<file path="src/rtl/csa_resolver.sv">
// Digit-serial carry-propagate resolver: turns a carry-save pair (s, c) into s + (c << 1).
// Optional saturation to 2^W-1 is enabled by defining CSA_RES_SAT_EN.
module csa_resolver #(
  parameter int W     = 13,
  parameter int CHUNK = 4
) (
  input  logic         clk,
  input  logic         rst,
  input  logic         in_valid,
  output logic         in_ready,
  input  logic [W-1:0] s,
  input  logic [W-1:0] c,
  output logic         out_valid,
  input  logic         out_ready,
  output logic [W+1:0] result,
  output logic         sat
);

  localparam int RW     = W + 2;
  localparam int NCHUNK = (RW + CHUNK - 1) / CHUNK;
  localparam int PADW   = NCHUNK * CHUNK;
  localparam int CW     = (NCHUNK > 1) ? $clog2(NCHUNK) : 1;
  localparam logic [CW-1:0] LAST = CW'(NCHUNK - 1);

  typedef enum logic [1:0] {
    IDLE = 2'd0,
    RUN  = 2'd1,
    DONE = 2'd2
  } stateT;

  stateT           state_q, state_d;
  logic [PADW-1:0] opA_q, opA_d;
  logic [PADW-1:0] opB_q, opB_d;
  logic [PADW-1:0] acc_q, acc_d;
  logic            carry_q, carry_d;
  logic [CW-1:0]   count_q, count_d;
  logic [RW-1:0]   result_q, result_d;
  logic [CHUNK:0]  chunkSum;

  assign chunkSum = {1'b0, opA_q[CHUNK-1:0]} + {1'b0, opB_q[CHUNK-1:0]}
                  + {{CHUNK{1'b0}}, carry_q};

`ifdef CSA_RES_SAT_EN
  logic sat_q, sat_d;
`endif

  always_ff @(posedge clk) begin
    if (rst) begin
      state_q  <= IDLE;
      opA_q    <= '0;
      opB_q    <= '0;
      acc_q    <= '0;
      carry_q  <= 1'b0;
      count_q  <= '0;
      result_q <= '0;
`ifdef CSA_RES_SAT_EN
      sat_q    <= 1'b0;
`endif
    end else begin
      state_q  <= state_d;
      opA_q    <= opA_d;
      opB_q    <= opB_d;
      acc_q    <= acc_d;
      carry_q  <= carry_d;
      count_q  <= count_d;
      result_q <= result_d;
`ifdef CSA_RES_SAT_EN
      sat_q    <= sat_d;
`endif
    end
  end

  // Chunks enter the accumulator from the top, so after NCHUNK shifts the
  // first (least significant) chunk has landed at bit 0 and padding sits above RW.
  always_comb begin
    state_d  = state_q;
    opA_d    = opA_q;
    opB_d    = opB_q;
    acc_d    = acc_q;
    carry_d  = carry_q;
    count_d  = count_q;
    result_d = result_q;
`ifdef CSA_RES_SAT_EN
    sat_d    = sat_q;
`endif
    case (state_q)
      IDLE: begin
        if (in_valid) begin
          opA_d   = PADW'({2'b00, s});
          opB_d   = PADW'({1'b0, c, 1'b0});
          acc_d   = '0;
          carry_d = 1'b0;
          count_d = '0;
          state_d = RUN;
        end
      end
      RUN: begin
        opA_d   = opA_q >> CHUNK;
        opB_d   = opB_q >> CHUNK;
        carry_d = chunkSum[CHUNK];
        acc_d   = (acc_q >> CHUNK) | (PADW'(chunkSum[CHUNK-1:0]) << (PADW - CHUNK));
        count_d = count_q + CW'(1);
        if (count_q == LAST) begin
          state_d = DONE;
`ifdef CSA_RES_SAT_EN
          if (|acc_d[RW-1:W]) begin
            result_d = RW'({W{1'b1}});
            sat_d    = 1'b1;
          end else begin
            result_d = acc_d[RW-1:0];
            sat_d    = 1'b0;
          end
`else
          result_d = acc_d[RW-1:0];
`endif
        end
      end
      DONE: begin
        if (out_ready) begin
          state_d = IDLE;
        end
      end
      default: state_d = IDLE;
    endcase
  end

  assign in_ready  = (state_q == IDLE);
  assign out_valid = (state_q == DONE);
  assign result    = result_q;
`ifdef CSA_RES_SAT_EN
  assign sat       = sat_q;
`else
  assign sat       = 1'b0;
`endif

endmodule
</file>
<file path="config.mk">
export PLATFORM = asap7
export DESIGN_NAME = csa_resolver
export DESIGN_NICKNAME = d
export VERILOG_FILES = /design/src/rtl/csa_resolver.sv
export SDC_FILE = /design/constraint.sdc
export NUM_CORES = 1
export LEC_CHECK = 0
export BUFFER_PORTS_ARGS = -buffer_cell BUFx4_ASAP7_75t_R
export CAP_MARGIN = 0
export CORE_ASPECT_RATIO = 1.5
export CORE_MARGIN = 0.75
export CORE_UTILIZATION = 60
export CORNER = TC
export DETAILED_ROUTE_END_ITERATION = 16
export PLACE_DENSITY = 0.85
export RECOVER_POWER = 50
export SYNTH_ARGS = -nofsm -noshare
export SYNTH_HDL_FRONTEND = slang
export SYNTH_SLANG_ARGS = --single-unit
</file>
<file path="constraint.sdc">
# times in ps, capacitances in fF
create_clock -name clk -period 670 [get_ports clk]
set_input_delay 134 -clock clk [delete_from_list [all_inputs] [get_ports clk]]
set_output_delay 134 -clock clk [all_outputs]
set_load 0.5 [all_outputs]
</file>
# == After elaboration in Yosys (flattened, before gate mapping) ==
# Index checks and enable logic that the tools add are counted.
# op_classes
add_sub_neg,3
n_eq_ne,6
mux,14
bitwise,1
reduce_logical,5
# ops
op,n
one-hot mux 16 bit (2 select lines),3
2-to-1 mux 16 bit,3
bitwise OR 12 x 16 -> 16 bit,1
2-to-1 mux 2 bit,4
one-hot mux 2 bit (3 select lines),1
adder 4 x 4 -> 5 bit,1
adder 5 x 1 -> 5 bit,1
"equality test 2 bit, second input constant",2
"!= test 2 bit, second input constant",2
one-hot mux 2 bit (2 select lines),1
AND reduction 2 bit,2
AND reduction 3 bit,1
"adder 2 x 1 -> 2 bit, second input constant",1
"equality test 2 x 1 -> 1 bit, second input constant",1
zero test 2 bit,1
"!= test 2 x 1 -> 1 bit, second input constant",1
one-hot mux 1 bit (2 select lines),1
nonzero test 2 bit,1
2-to-1 mux 1 bit,1
# word_totals
reg_bits,68
in_bits,30
output_inout_bits,18
elab_cells,36

# == Logic depth before layout (Yosys ltp) ==
# Gate-level depths: netlist (run 1).
# depth
ltp_word,4
depth_mapped,7

# == Worst setup path after synthesis (run 1) ==
# OpenSTA, ideal clock, no wires.
# synth_path
path_type,input to register
start,input in_valid
end,register acc_q[10]
setup_time_ps,17.2
t_arrival_ps,268.9
t_required_ps,652.8
setup_slack_ps,383.9
cell_stages,6
n_path_buf,3
path_cell_list,BUFx3 OA21x2 BUFx4f BUFx4f OAI22x1 AND2x2
# synth_via
elab_chain_cells,2
# synth_rtl
element,line_no,source
start: declaration,9,"input logic in_valid,"
!= test 2 bit (no source line),n/a,
AND reduction 2 bit (no source line),n/a,
end signal: assignment,52,acc_q <= '0;
end signal: assignment,63,acc_q <= acc_d;
end: declaration,34,"logic [PADW-1:0] acc_q, acc_d;"
# Every way passes these cells.
# A chain may end at the register's enable or synchronous reset.

# == Final worst setup path (run 1) ==
# layout_path
start,register state_q[0]
end,register opB_q[13]
# layout_via
elab_chain_cells,3
word_cells_on_any_way,6
cone_classes,eq/ne (2); mux (1); reduce/logical (3)
# layout_rtl
element,line_no,source
start: declaration,31,"stateT state_q, state_d;"
start signal: assignment,60,state_q <= state_d;
equality test 2 x 1 -> 1 bit / zero test 2 bit (equally long branches),86,case (state_q)
nonzero test 2 bit (no source line) / != test 2 bit (equally long branches),n/a,
AND reduction 2 bit (no source line),n/a,
end signal: assignment,62,opB_q <= opB_d;
end: declaration,33,"logic [PADW-1:0] opB_q, opB_d;"
# Parallel ways exist; a longest one is shown, timed or not.

==> results of run 1 <==
-- logic make-up (layout without fill, tap and decap cells) --
group / count (synthesis) / in the layout / share of synthesized area
flip-flops: 59 / 59 / 0.435
AND/OR/NAND/NOR: 86 / 86 / 0.191
AO/OA/AOI/OAI: 82 / 82 / 0.236
adder cells (fa/ha/maj): 5 / 5 / 0.0203
other: 1 / 1 / 0.00110
XOR/XNOR: 3 / 3 / 0.0122
buffers and inverters: 69 / 109 / 0.105
-- cells in the mapped netlist --
cell type and number:
FAx1 2, AND2x2 22, AOI21x1 2, NAND2x1 33, OAI22x1 12, AO21x1 19, INVx1 42, AO32x1 8
XOR2x2 2, OR4x1 1, NOR2x1 4, BUFx2 16, OR3x1 4, AND4x1 1, BUFx4f 3, AO221x1 1
BUFx3 3, MAJx2 3, TIELOx1 1, XNOR2x2 1, DFFHQNx1 59, OA21x2 4, INVx2 2, OAI21x1 2
BUFx6f 3, AND3x1 21, OA211x2 34
-- flip-flops by register name, summed over array words and instances, names as in the netlist --
signal and flops:
opA_q 13, acc_q 12, opB_q 14, result 15, count_q 2, state_q 2
carry_q 1
-- routing by layer --
layer  vias up  global-route usage
M7           -                   0
M5           0              0.0424
M6           0                   0
M1        1092                   -
M3         129               0.187
M2        1367               0.173
M4          29              0.0257
-- power breakdown --
group	total [mW]	internal (mW)	switching, mW
Combinational	0.0301	0.0162	0.0139
Sequential	0.113	0.109	0.00427
Clock	0.0935	0.0551	0.0384
-- final timing paths --
check,from,endpoint,slack (ps)
setup reg to reg,state_q[0],opB_q[13],244
hold / removal,opB_q[4],opB_q[0],65
setup / recovery,state_q[0],opB_q[13],244
hold reg to reg,opB_q[4],opB_q[0],65
-- tightest hold or removal path, cell delays in order (launching register included) --
cell and delay [ps]:
DFFHQNx1 59, OAI22x1 11, AND2x2 19
-- per-stage QoR --
step | cell area [um^2] | hold WS (ps)
floorplan | 39.6 | 67.2
global placement | 44.5 | 70.4
detailed placement | 44.5 | 71.3
CTS | 46.6 | 65.1
global route | 46.5 | 66.6
finish | 46.5 | 65.1
-- cell type report --
| class | count | area, um^2 | area share |
|---|---|---|---|
| Inverter | 44 | 1.92 | 0.0414 |
| Clock buffer | 14 | 1.97 | 0.0423 |
| Clock inverter | 1 | 0.0729 | 0.00157 |
| Sequential cell | 59 | 17.2 | 0.370 |
| Timing Repair Buffer | 50 | 5.02 | 0.108 |
| Tie cell | 1 | 0.0437 | 0.000941 |
| Multi-Input combinational cell | 176 | 18.2 | 0.391 |
| Tap cell | 72 | 2.10 | 0.0452 |
==> key figures, run 1 <==
Drt
  • Final wirelength: about 630 um
  • Vias post-DR: 2617
  • Wl on M2: about 220 um
  • Vias per cell: around 6.3
  • M3 WL: 330 um
  • Post-route antenna net violation count: 0
  • Avg WL per Cell: between 1.5 and 2 um
  • DR DRC count: 0
  • Drt pass-1 iters: 4
  • Routed wl M4: 45 um
  • 1st-iter DRT viols: slightly above 60
  • Uppermost routed layer: M5

Layout
  • Fin util: 0.726
  • Commonest non-fill, non-tap cell in the layout: DFFHQNx1
  • Share of cells above drive strength 1: 0.380
  • Synth-to-layout area growth: 17.5%
  • Antenna cells: 0
  • Fill cells: roughly 340
  • Nets: roughly 370
  • Commonest cells after routing, fill and taps aside: 59 x DFFHQNx1, 46 x BUFx4, 44 x INVx1
  • Final Non-Filler Cells: about 420

Synth
  • FF+latch count, synth: between 50 and 60
  • Synth area leaders: DFFHQNx1 43%, OA211x2 10%, NAND2x1 7.3%, AND2x2 4.9%, AND3x1 4.6%
  • Synth Warn #: 1
  • Count of different cell masters after synthesis: 27
  • Synth top area share: 0.435
  • Area leader, netlist: DFFHQNx1
  • Average size of a mapped cell: around 0.13 um^2
  • Post-Syn Instances: approximately 300
  • Register area share after synthesis: 0.435
  • Syn Nets: ~340
  • Cell Area, Synth: just under 40 um^2

Die
  • Core footprint: about 64 um^2
  • Row count: 36
  • I/O pin count: between 40 and 50
  • Initial Util: 0.618
  • Die X: approximately 8.1 um
  • Full die area: between 90 and 100 um^2
  • Die height: between 10 and 15 um

STA
  • Period utilization: 0.636
  • Final setup viols: 0
  • Clock skew after layout: roughly 6 ps
  • Final hold vios: 0
  • Unrepaired setup endpoints after global routing: false
  • Min cycle time layout: between 400 and 500 ps
  • Max-slew headroom: 0.277
  • Setup TNS: 0 ps
  • Fmax achieved: approximately 2.3 GHz
  • Slew @ Worst Pin: 231 ps
  • Slew Limit Fails: 0
  • Setup ws final: 244 ps

GRT
  • GRT Total Usage: 0.0880
  • Largest net degree at the start of global routing: 58
  • First-pass GRT wire length: 1070 um
  • Vias in the first global route: roughly 2600
  • GRT overflow: 0

Worst setup path
  • Worst EP arrival: approximately 470 ps
  • CP Capture Type: flip-flop
  • Req. time, crit path: ~720 ps
  • WS Path Type: reg -> reg
  • CP Buf/Inv Count: 2
  • CP delay by family, top: compound AO/OA/AOI/OAI gates
  • Max FO, Critical Path: 29
  • Reg2reg path depth: 5
  • CP max stage delay: 137 ps
  • Worst path cell trace: INVx1 > OAI21x1 > BUFx3 > AO32x1 > AND2x2
  • Critical path launch point type: flip-flop
  • Slowest cell on the critical path: OAI21x1
  • Stages on worst setup path: 5

Run status
  • Status: completed

Clocking
  • Hold_buf cts: 0
  • Total CTS buffers: 9
  • Clock H-tree levels: 3
  • Clk slew on worst S/H paths: ~33 ps
  • CTS tree: done
  • Setup Fix Bufs, Post-CTS: 0
  • Clock latency on the worst-skew pair: about 62 ps
  • CTS root buf: BUFx2
  • Post_cts resized: 0
  • Clk buf depth: 2
  • Clk sink count: 59

Power and ir drop
  • Leak: roughly 43 nW
  • Pwr dens: 5100 nW/um^2
  • Worst ir drop on vdd: roughly 1.5 mV
  • Tot Pwr: about 0.24 mW

Min path
  • Hold depth: 2
  • Worst hold path class: reg -> reg

Place
  • # placed instances: between 400 and 500
  • Dpl ws: 265 ps
  • DP HPWL: 441 um
  • GPL Wtd Cong: 0.490
  • Port bufs: between 40 and 50

Flow run
  • Max Cap Violations: 0
(Power assumes the default switching activity.)
==> run 2: changes to the inputs <==
--- a/config.mk
+++ b/config.mk
@@ -9,10 +9,10 @@
 export CAP_MARGIN = 0
 export CORE_ASPECT_RATIO = 1.5
 export CORE_MARGIN = 0.75
-export CORE_UTILIZATION = 60
+export CORE_UTILIZATION = 57
 export CORNER = TC
 export DETAILED_ROUTE_END_ITERATION = 16
-export PLACE_DENSITY = 0.85
+export PLACE_DENSITY = 0.81
 export RECOVER_POWER = 50
 export SYNTH_ARGS = -nofsm -noshare
 export SYNTH_HDL_FRONTEND = slang
==> constraint.sdc (replaced) <==
# times in ps, capacitances in fF
create_clock -name clk -period 430 [get_ports clk]
set_input_delay 86 -clock clk [delete_from_list [all_inputs] [get_ports clk]]
set_output_delay 86 -clock clk [all_outputs]
set_load 0.5 [all_outputs]
==> run 2 against run 1 <==
  * First-iteration DRC count shrank 1.6%
  * Hold slack lost 26 ps
  * Combinational power up 57%
  * Design area is 0.22% lower
  * Die area increased by 4.4%
  * Setup slack worse by 150 ps
  * Sequential power is 57% higher
  * Count of clock-buffer cells in the layout decreased by 1
  * Via count up 2.0%
  * Global-route usage decreased by 0.13 points
  * Flip-flop and latch count is the same
==> key figures, run 2 (synthesis results as in run 1) <==
Run status
  • Status: completed

STA
  • Max-slew headroom: 0.632 (+0.356)
  • Slew @ Worst Pin: 118 ps (-114 ps)
  • Clock skew after layout: 6.01 ps (+0.0330 ps)
  • Final hold vios: 0 (unchanged)
  • Fmax achieved: roughly 3.0 GHz
  • Final setup viols: 0 (unchanged)
  • Min cycle time layout: 334 ps
  • Setup TNS: 0 ps (unchanged)
  • Period utilization: 0.777
  • Unrepaired setup endpoints after global routing: false
  • Slew Limit Fails: 0 (unchanged)
  • Setup ws final: 95.7 ps (-148 ps)

Die
  • I/O pin count: 48 (unchanged)
  • Initial Util: 0.587 (-0.0312)
  • Die X: 8.30 um (+2.1%)
  • Die height: 11.7 um (+2.3%)
  • Core footprint: 67.4 um^2 (+5.3%)
  • Full die area: 97.2 um^2 (+4.4%)
  • Row count: 37 (+2.8%)

Power and ir drop
  • Pwr dens: 7170 nW/um^2 (+41%)
  • Worst ir drop on vdd: 1.79 mV (+22%)
  • Leak: 42.9 nW (-0.91%)

Layout
  • Final Non-Filler Cells: 424 (+1.7%)
  • Synth-to-layout area growth: 17.2%
  • Fill cells: 365 (+8.3%)
  • Share of cells above drive strength 1: 0.394 (+0.0146)
  • Register area: 17.2 um^2 (unchanged)
  • Nets: 377 (+1.1%)
  • Commonest cells after routing, fill and taps aside: 59 x DFFHQNx1, 46 x BUFx4, 42 x INVx1
  • Max FFs per register: 15 (unchanged)
  • Antenna cells: 0 (unchanged)
  • Commonest non-fill, non-tap cell in the layout: DFFHQNx1
  • Multi-input gate area: 18.2 um^2 (unchanged)
  • Fin util: 0.688 (-0.0381)

GRT
  • Vias in the first global route: 2550 (-1.5%)
  • Largest net degree at the start of global routing: 30 (-48%)
  • GRT overflow: 0 (unchanged)
  • GRT Total Usage: 0.0867 (-0.00128)
  • First-pass GRT wire length: 1070 um (unchanged)

Place
  • DP HPWL: 451 um (+2.3%)
  • Port bufs: 46 (unchanged)
  • Dpl ws: 131 ps (-135 ps)
  • # placed instances: 408 (+1.5%)
  • GPL Wtd Cong: 0.500 (+2.1%)

Worst setup path
  • Max FO, Critical Path: 24 (-17%)
  • CP Capture Type: output port
  • Worst EP arrival: 248 ps (-226 ps)
  • CP Buf/Inv Count: 3 (+1)
  • CP delay by family, top: buffers and inverters
  • Worst path cell trace: BUFx3 > INVx2 > AND2x2 > BUFx4
  • Req. time, crit path: 344 ps (-374 ps)
  • CP max stage delay: 64 ps (-72 ps)
  • Slowest cell on the critical path: DFFHQNx1
  • Critical path launch point type: flip-flop
  • WS Path Type: reg -> out

Drt
  • Vias per cell: 6.30 (+0.34%)
  • 1st-iter DRT viols: 60 (-1.6%)
  • Post-route antenna net violation count: 0 (unchanged)
  • Avg WL per Cell: 1.46 um (-2.4%)
  • DR DRC count: 0 (unchanged)
  • Vias post-DR: 2670 (+2.0%)
  • Drt pass-1 iters: 3 (-1)
  • Final wirelength: 621 um (-0.80%)

Clocking
  • Hold_buf cts: 0 (unchanged)
  • CTS root buf: BUFx2
  • Clk slew on worst S/H paths: 30 ps (-4 ps)
  • CTS tree: done
  • Clock H-tree levels: 3 (unchanged)
  • Clk buf depth: 2 (unchanged)
  • Total CTS buffers: 9 (unchanged)
  • Setup Fix Bufs, Post-CTS: 0 (unchanged)
  • Clock latency on the worst-skew pair: 62 ps (about the same)
  • Clk sink count: 59 (unchanged)
  • Post_cts resized: 0 (unchanged)

Min path
  • Worst hold path class: in -> reg

Flow run
  • Max Cap Violations: 0 (unchanged)
-- run 2: where the power goes --
group          switching [mW]  leakage [nW]  internal (mW)  total (mW)
registers             0.00678          13.1          0.170       0.177
clock network          0.0593          1.66         0.0494       0.109
logic                  0.0216          28.1         0.0255      0.0472
-- run 2: final timing paths --
kind              start  cells after the start         end  slack, ps
max          state_q[1]                      4   out_valid         96
min                 rst                      2  count_q[1]         39
max reg2reg  state_q[0]                      6   opA_q[10]        125
min reg2reg    opB_q[4]                      2    opB_q[0]         70
-- run 2: stage by stage --
step	area, um^2	power, mW	hold WS (ps)
after CTS	46.5	0.334	36.6
after floorplan	39.6	0.222	67.2
after global routing	46.4	0.343	34.8
final	46.4	0.333	38.9
after global placement	45.0	0.231	70.2
after detailed placement	45.0	0.231	70.5
-- run 2: cell type report --
cell class              instances  area share
clock buffers                  13      0.0270
flip-flops and latches         59       0.371
multi-input cells             176       0.392
clock inverters                 3     0.00471
tie cells                       1    0.000943
inverters                      44      0.0421
repair buffers                 54       0.116
well taps                      74      0.0465
-- run 2: metal layers --
metal | global-route usage | vias up | wire (um)
M6 | 0 | 0 | 0
M4 | 0.0312 | 30 | 43
M3 | 0.182 | 122 | 320
M5 | 0.0387 | 0 | 24
M1 | - | 1101 | -
M7 | 0 | - | 0
M2 | 0.172 | 1417 | 232
==> run 3: changes to the inputs <==
--- a/config.mk
+++ b/config.mk
@@ -5,14 +5,15 @@
 export SDC_FILE = /design/constraint.sdc
 export NUM_CORES = 1
 export LEC_CHECK = 0
+export ABC_AREA = 1
 export BUFFER_PORTS_ARGS = -buffer_cell BUFx4_ASAP7_75t_R
 export CAP_MARGIN = 0
 export CORE_ASPECT_RATIO = 1.5
 export CORE_MARGIN = 0.75
-export CORE_UTILIZATION = 57
+export CORE_UTILIZATION = 51
 export CORNER = TC
 export DETAILED_ROUTE_END_ITERATION = 16
-export PLACE_DENSITY = 0.81
+export PLACE_DENSITY = 0.77
 export RECOVER_POWER = 50
 export SYNTH_ARGS = -nofsm -noshare
 export SYNTH_HDL_FRONTEND = slang
==> constraint.sdc (replaced) <==
# times in ps, capacitances in fF
create_clock -name clk -period 280 [get_ports clk]
set_input_delay 56 -clock clk [delete_from_list [all_inputs] [get_ports clk]]
set_output_delay 56 -clock clk [all_outputs]
set_load 0.5 [all_outputs]
==> run 3 against run 2 <==
  * Design area up 2.7%
  * Sequential share of layout area is 0.99 points lower
  * First-iteration DRC count increased by 6.7%
  * Clock power rose by 56%
  * Critical path depth unchanged
  * Critical path type unchanged
  * Largest cell class unchanged
==> key figures, run 3 <==
Run status
  • Status: completed

STA
  • Unrepaired setup endpoints after global routing: false
  • Hold slack: 36.5 ps (-2.40 ps)
  • Setup TNS: 0 ps (unchanged)
  • Slew Limit Fails: 0 (unchanged)
  • Slew @ Worst Pin: 116 ps (-1.68 ps)
  • Setup ws final: 13.5 ps (-82.2 ps)
  • Period utilization: 0.952
  • Fmax achieved: about 3.8 GHz
  • Clock skew after layout: 4.95 ps (-1.06 ps)
  • Min cycle time layout: between 200 and 300 ps
  • Max-slew headroom: 0.638 (+0.00526)
  • Final setup viols: 0 (unchanged)
  • Final hold vios: 0 (unchanged)

Clocking
  • Clock latency on the worst-skew pair: 62 ps (about the same)
  • Clk buf depth: 2 (unchanged)
  • CTS root buf: BUFx2
  • Clk slew on worst S/H paths: 29 ps (about the same)
  • Hold_buf cts: 0 (unchanged)
  • Total CTS buffers: 9 (unchanged)
  • Clock H-tree levels: 3 (unchanged)
  • Clk sink count: 59 (unchanged)
  • CTS tree: done

Drt
  • Drt pass-1 iters: 4 (+1)
  • Avg WL per Cell: 1.47 um (+0.16%)
  • Final wirelength: 644 um (+3.7%)
  • Vias per cell: 5.89 (-6.5%)
  • Post-route antenna net violation count: 0 (unchanged)
  • DR DRC count: 0 (unchanged)
  • Vias post-DR: 2586 (-3.1%)
  • 1st-iter DRT viols: 64 (+6.7%)

Worst setup path
  • Slowest cell on the critical path: DFFHQNx1
  • CP Capture Point: out_valid
  • Reg2reg path depth: 7 (+1)
  • CP delay by family, top: buffers and inverters
  • Critical path launch point type: flip-flop
  • Setup crit start: state_q[0]
  • Reg-to-reg slack, setup: 17 ps (-108 ps)
  • Max FO, Critical Path: 5 (-79%)
  • WS Path Type: reg -> out
  • Worst path cell trace: INVx1 > BUFx3 > NOR2x1 > BUFx4
  • CP Capture Type: output port
  • Req. time, crit path: 224 ps (-120 ps)
  • CP Buf/Inv Count: 3 (unchanged)
  • Reg2reg start: state_q[0]
  • Worst EP arrival: 211 ps (-38 ps)
  • Stages on worst setup path: 4 (unchanged)
  • RR Endpoint: result[4]
  • CP max stage delay: 64 ps (about the same)

Die
  • Full die area: 107 um^2 (+10%)
  • Row count: 39 (+5.4%)
  • Core footprint: 75.6 um^2 (+12%)
  • Die height: 12.3 um (+5.2%)
  • Initial Util: 0.526 (-0.0613)
  • Die X: 8.71 um (+4.9%)
  • I/O pin count: 48 (unchanged)

Place
  • Dpl ws: 27.4 ps (-103 ps)
  • Port bufs: 46 (unchanged)
  • DP HPWL: 482 um (+6.9%)
  • GPL Wtd Cong: 0.526 (+5.2%)
  • Placed Area: 46.1 um^2 (+2.4%)

Synth
  • Post-synth top cells: 59 x DFFHQNx1, 40 x INVx1, 34 x NAND2x1
  • Register area share after synthesis: 0.433 (-0.00191)
  • Synth area leaders: DFFHQNx1 43%, AOI21x1 8.2%, NAND2x1 7.5%, OA21x2 6.2%, AO21x1 5.9%
  • Largest family of logic cells by synthesized area: compound AO/OA/AOI/OAI gates
  • Post-Syn Instances: 306 (+0.33%)
  • Xor and xnor area share after synthesis: 0.00403 (-0.00812)
  • Average size of a mapped cell: 0.130 um^2 (+0.11%)
  • Post-synthesis adder-cell area fraction: 0.0103 (-0.00999)
  • Cell Area, Synth: 39.8 um^2 (+0.44%)
  • FF+latch count, synth: 59 (unchanged)
  • Count of different cell masters after synthesis: 26 (-3.7%)
  • Ys flop type: DFFHQNx1
  • Post-synthesis compound-gate area fraction: 0.300 (+0.0646)
  • Area leader, netlist: DFFHQNx1
  • Synth top area share: 0.433 (-0.00191)
  • Simple-gate share of the synthesized area: 0.159 (-0.0316)
  • Ys async rst share: 0 (unchanged)
  • Synth Warn #: 1 (unchanged)
  • Most common cell in the netlist: DFFHQNx1
  • Syn Nets: 338 (+0.30%)

Power and ir drop
  • Leak: 43.1 nW (+0.54%)
  • Worst ir drop on vdd: 2.95 mV (+65%)
  • Tot Pwr: 0.531 mW (+59%)
  • Pwr dens: 11100 nW/um^2 (+55%)

Layout
  • Max FFs per register: 15 (unchanged)
  • Commonest cells after routing, fill and taps aside: 59 x DFFHQNx1, 46 x BUFx4, 41 x INVx1
  • Commonest non-fill, non-tap cell in the layout: DFFHQNx1
  • Nets: 388 (+2.9%)
  • Fill cells: 417 (+14%)
  • Antenna cells: 0 (unchanged)
  • Multi-input gate area: 18.8 um^2 (+3.7%)
  • Synth-to-layout area growth: 19.9%
  • Register area: 17.2 um^2 (unchanged)
  • Final Cell Area: 47.7 um^2 (+2.7%)
  • Share of cells above drive strength 1: 0.377 (-0.0176)

GRT
  • Vias in the first global route: 2700 (+5.9%)
  • Largest net degree at the start of global routing: 46 (+53%)
  • GRT overflow: 0 (unchanged)
  • GRT Total Usage: 0.0829 (-0.00383)
  • First-pass GRT wire length: 1130 um (+5.0%)

Min path
  • Hold depth: 4 (+2)
  • Worst hold path class: in -> reg

Flow run
  • Max Cap Violations: 0 (unchanged)
[run 3: cell count changes in the layout (fill, tap and decap cells not counted), sizes merged, moves of 4 or more]
cell and change:
AOI21 +26, OA211 -25, OA21 +20, AND3 -19
NOR2 +13, OAI22 -11, AO21 +8, BUF +7
OA22 +7, AND2 -5, INV -4, OR3 -4
[run 3: cell families after synthesis]
group	count (synthesis)
fa+ha+maj	2
compound gates	110
other cells	1
flops	59
xor+xnor	1
simple gates	71
buf+inv	62
[run 3: worst min-delay path by stage]
stage                endpoint  slack (ps)  startpoint
floorplan           result[0]          51    acc_q[4]
global placement    result[1]          52    acc_q[5]
detailed placement  result[1]          52    acc_q[5]
CTS                  opB_q[8]          34        c[7]
global route        opB_q[11]          31       c[10]
finish               opB_q[1]          37        c[0]
[run 3: where the power goes]
group	total (mW)	switching (mW)	internal (mW)	leakage (nW)
Clock	0.170	0.0852	0.0849	1.71
Sequential	0.272	0.00913	0.263	13.1
Combinational	0.0886	0.0452	0.0434	28.3
Total	0.531	0.139	0.391	43.1
[run 3: layout make-up]
class / count / area share
clock buffer: 16 / 0.0318
inverter: 43 / 0.0410
multi-input combinational: 184 / 0.395
sequential: 59 / 0.361
tap: 78 / 0.0477
tie: 1 / 0.000918
timing repair buffer: 58 / 0.122
[run 3: metrics by stage]
stage | util | instances
detailed placement | 0.609 | 421
finish | 0.630 | 439
global route | 0.630 | 439
CTS | 0.630 | 438
global placement | 0.609 | 421
floorplan | - | 306
[run 3: worst register-to-register path, stage delays in order, from the launching register on]
cell and delay [ps]:
DFFHQNx1 64, BUFx3 27, NOR2x2 19, INVx4 11, NOR2x1 37, INVx1 43, AO21x1 36, AOI21x1 13
[run 3: per-layer routing]
layer	vias to the layer above	global-route usage	wire length (um)
M7	-	0	0
M6	0	0	0
M5	0	0.0430	33
M4	33	0.0270	41
M3	101	0.182	350
M2	1347	0.152	218
M1	1105	-	-
[run 3: repair_timing]
item                       CTS  global route
setup endpoints to repair    1             2
resized for setup            0             1
setup buffers                1             1
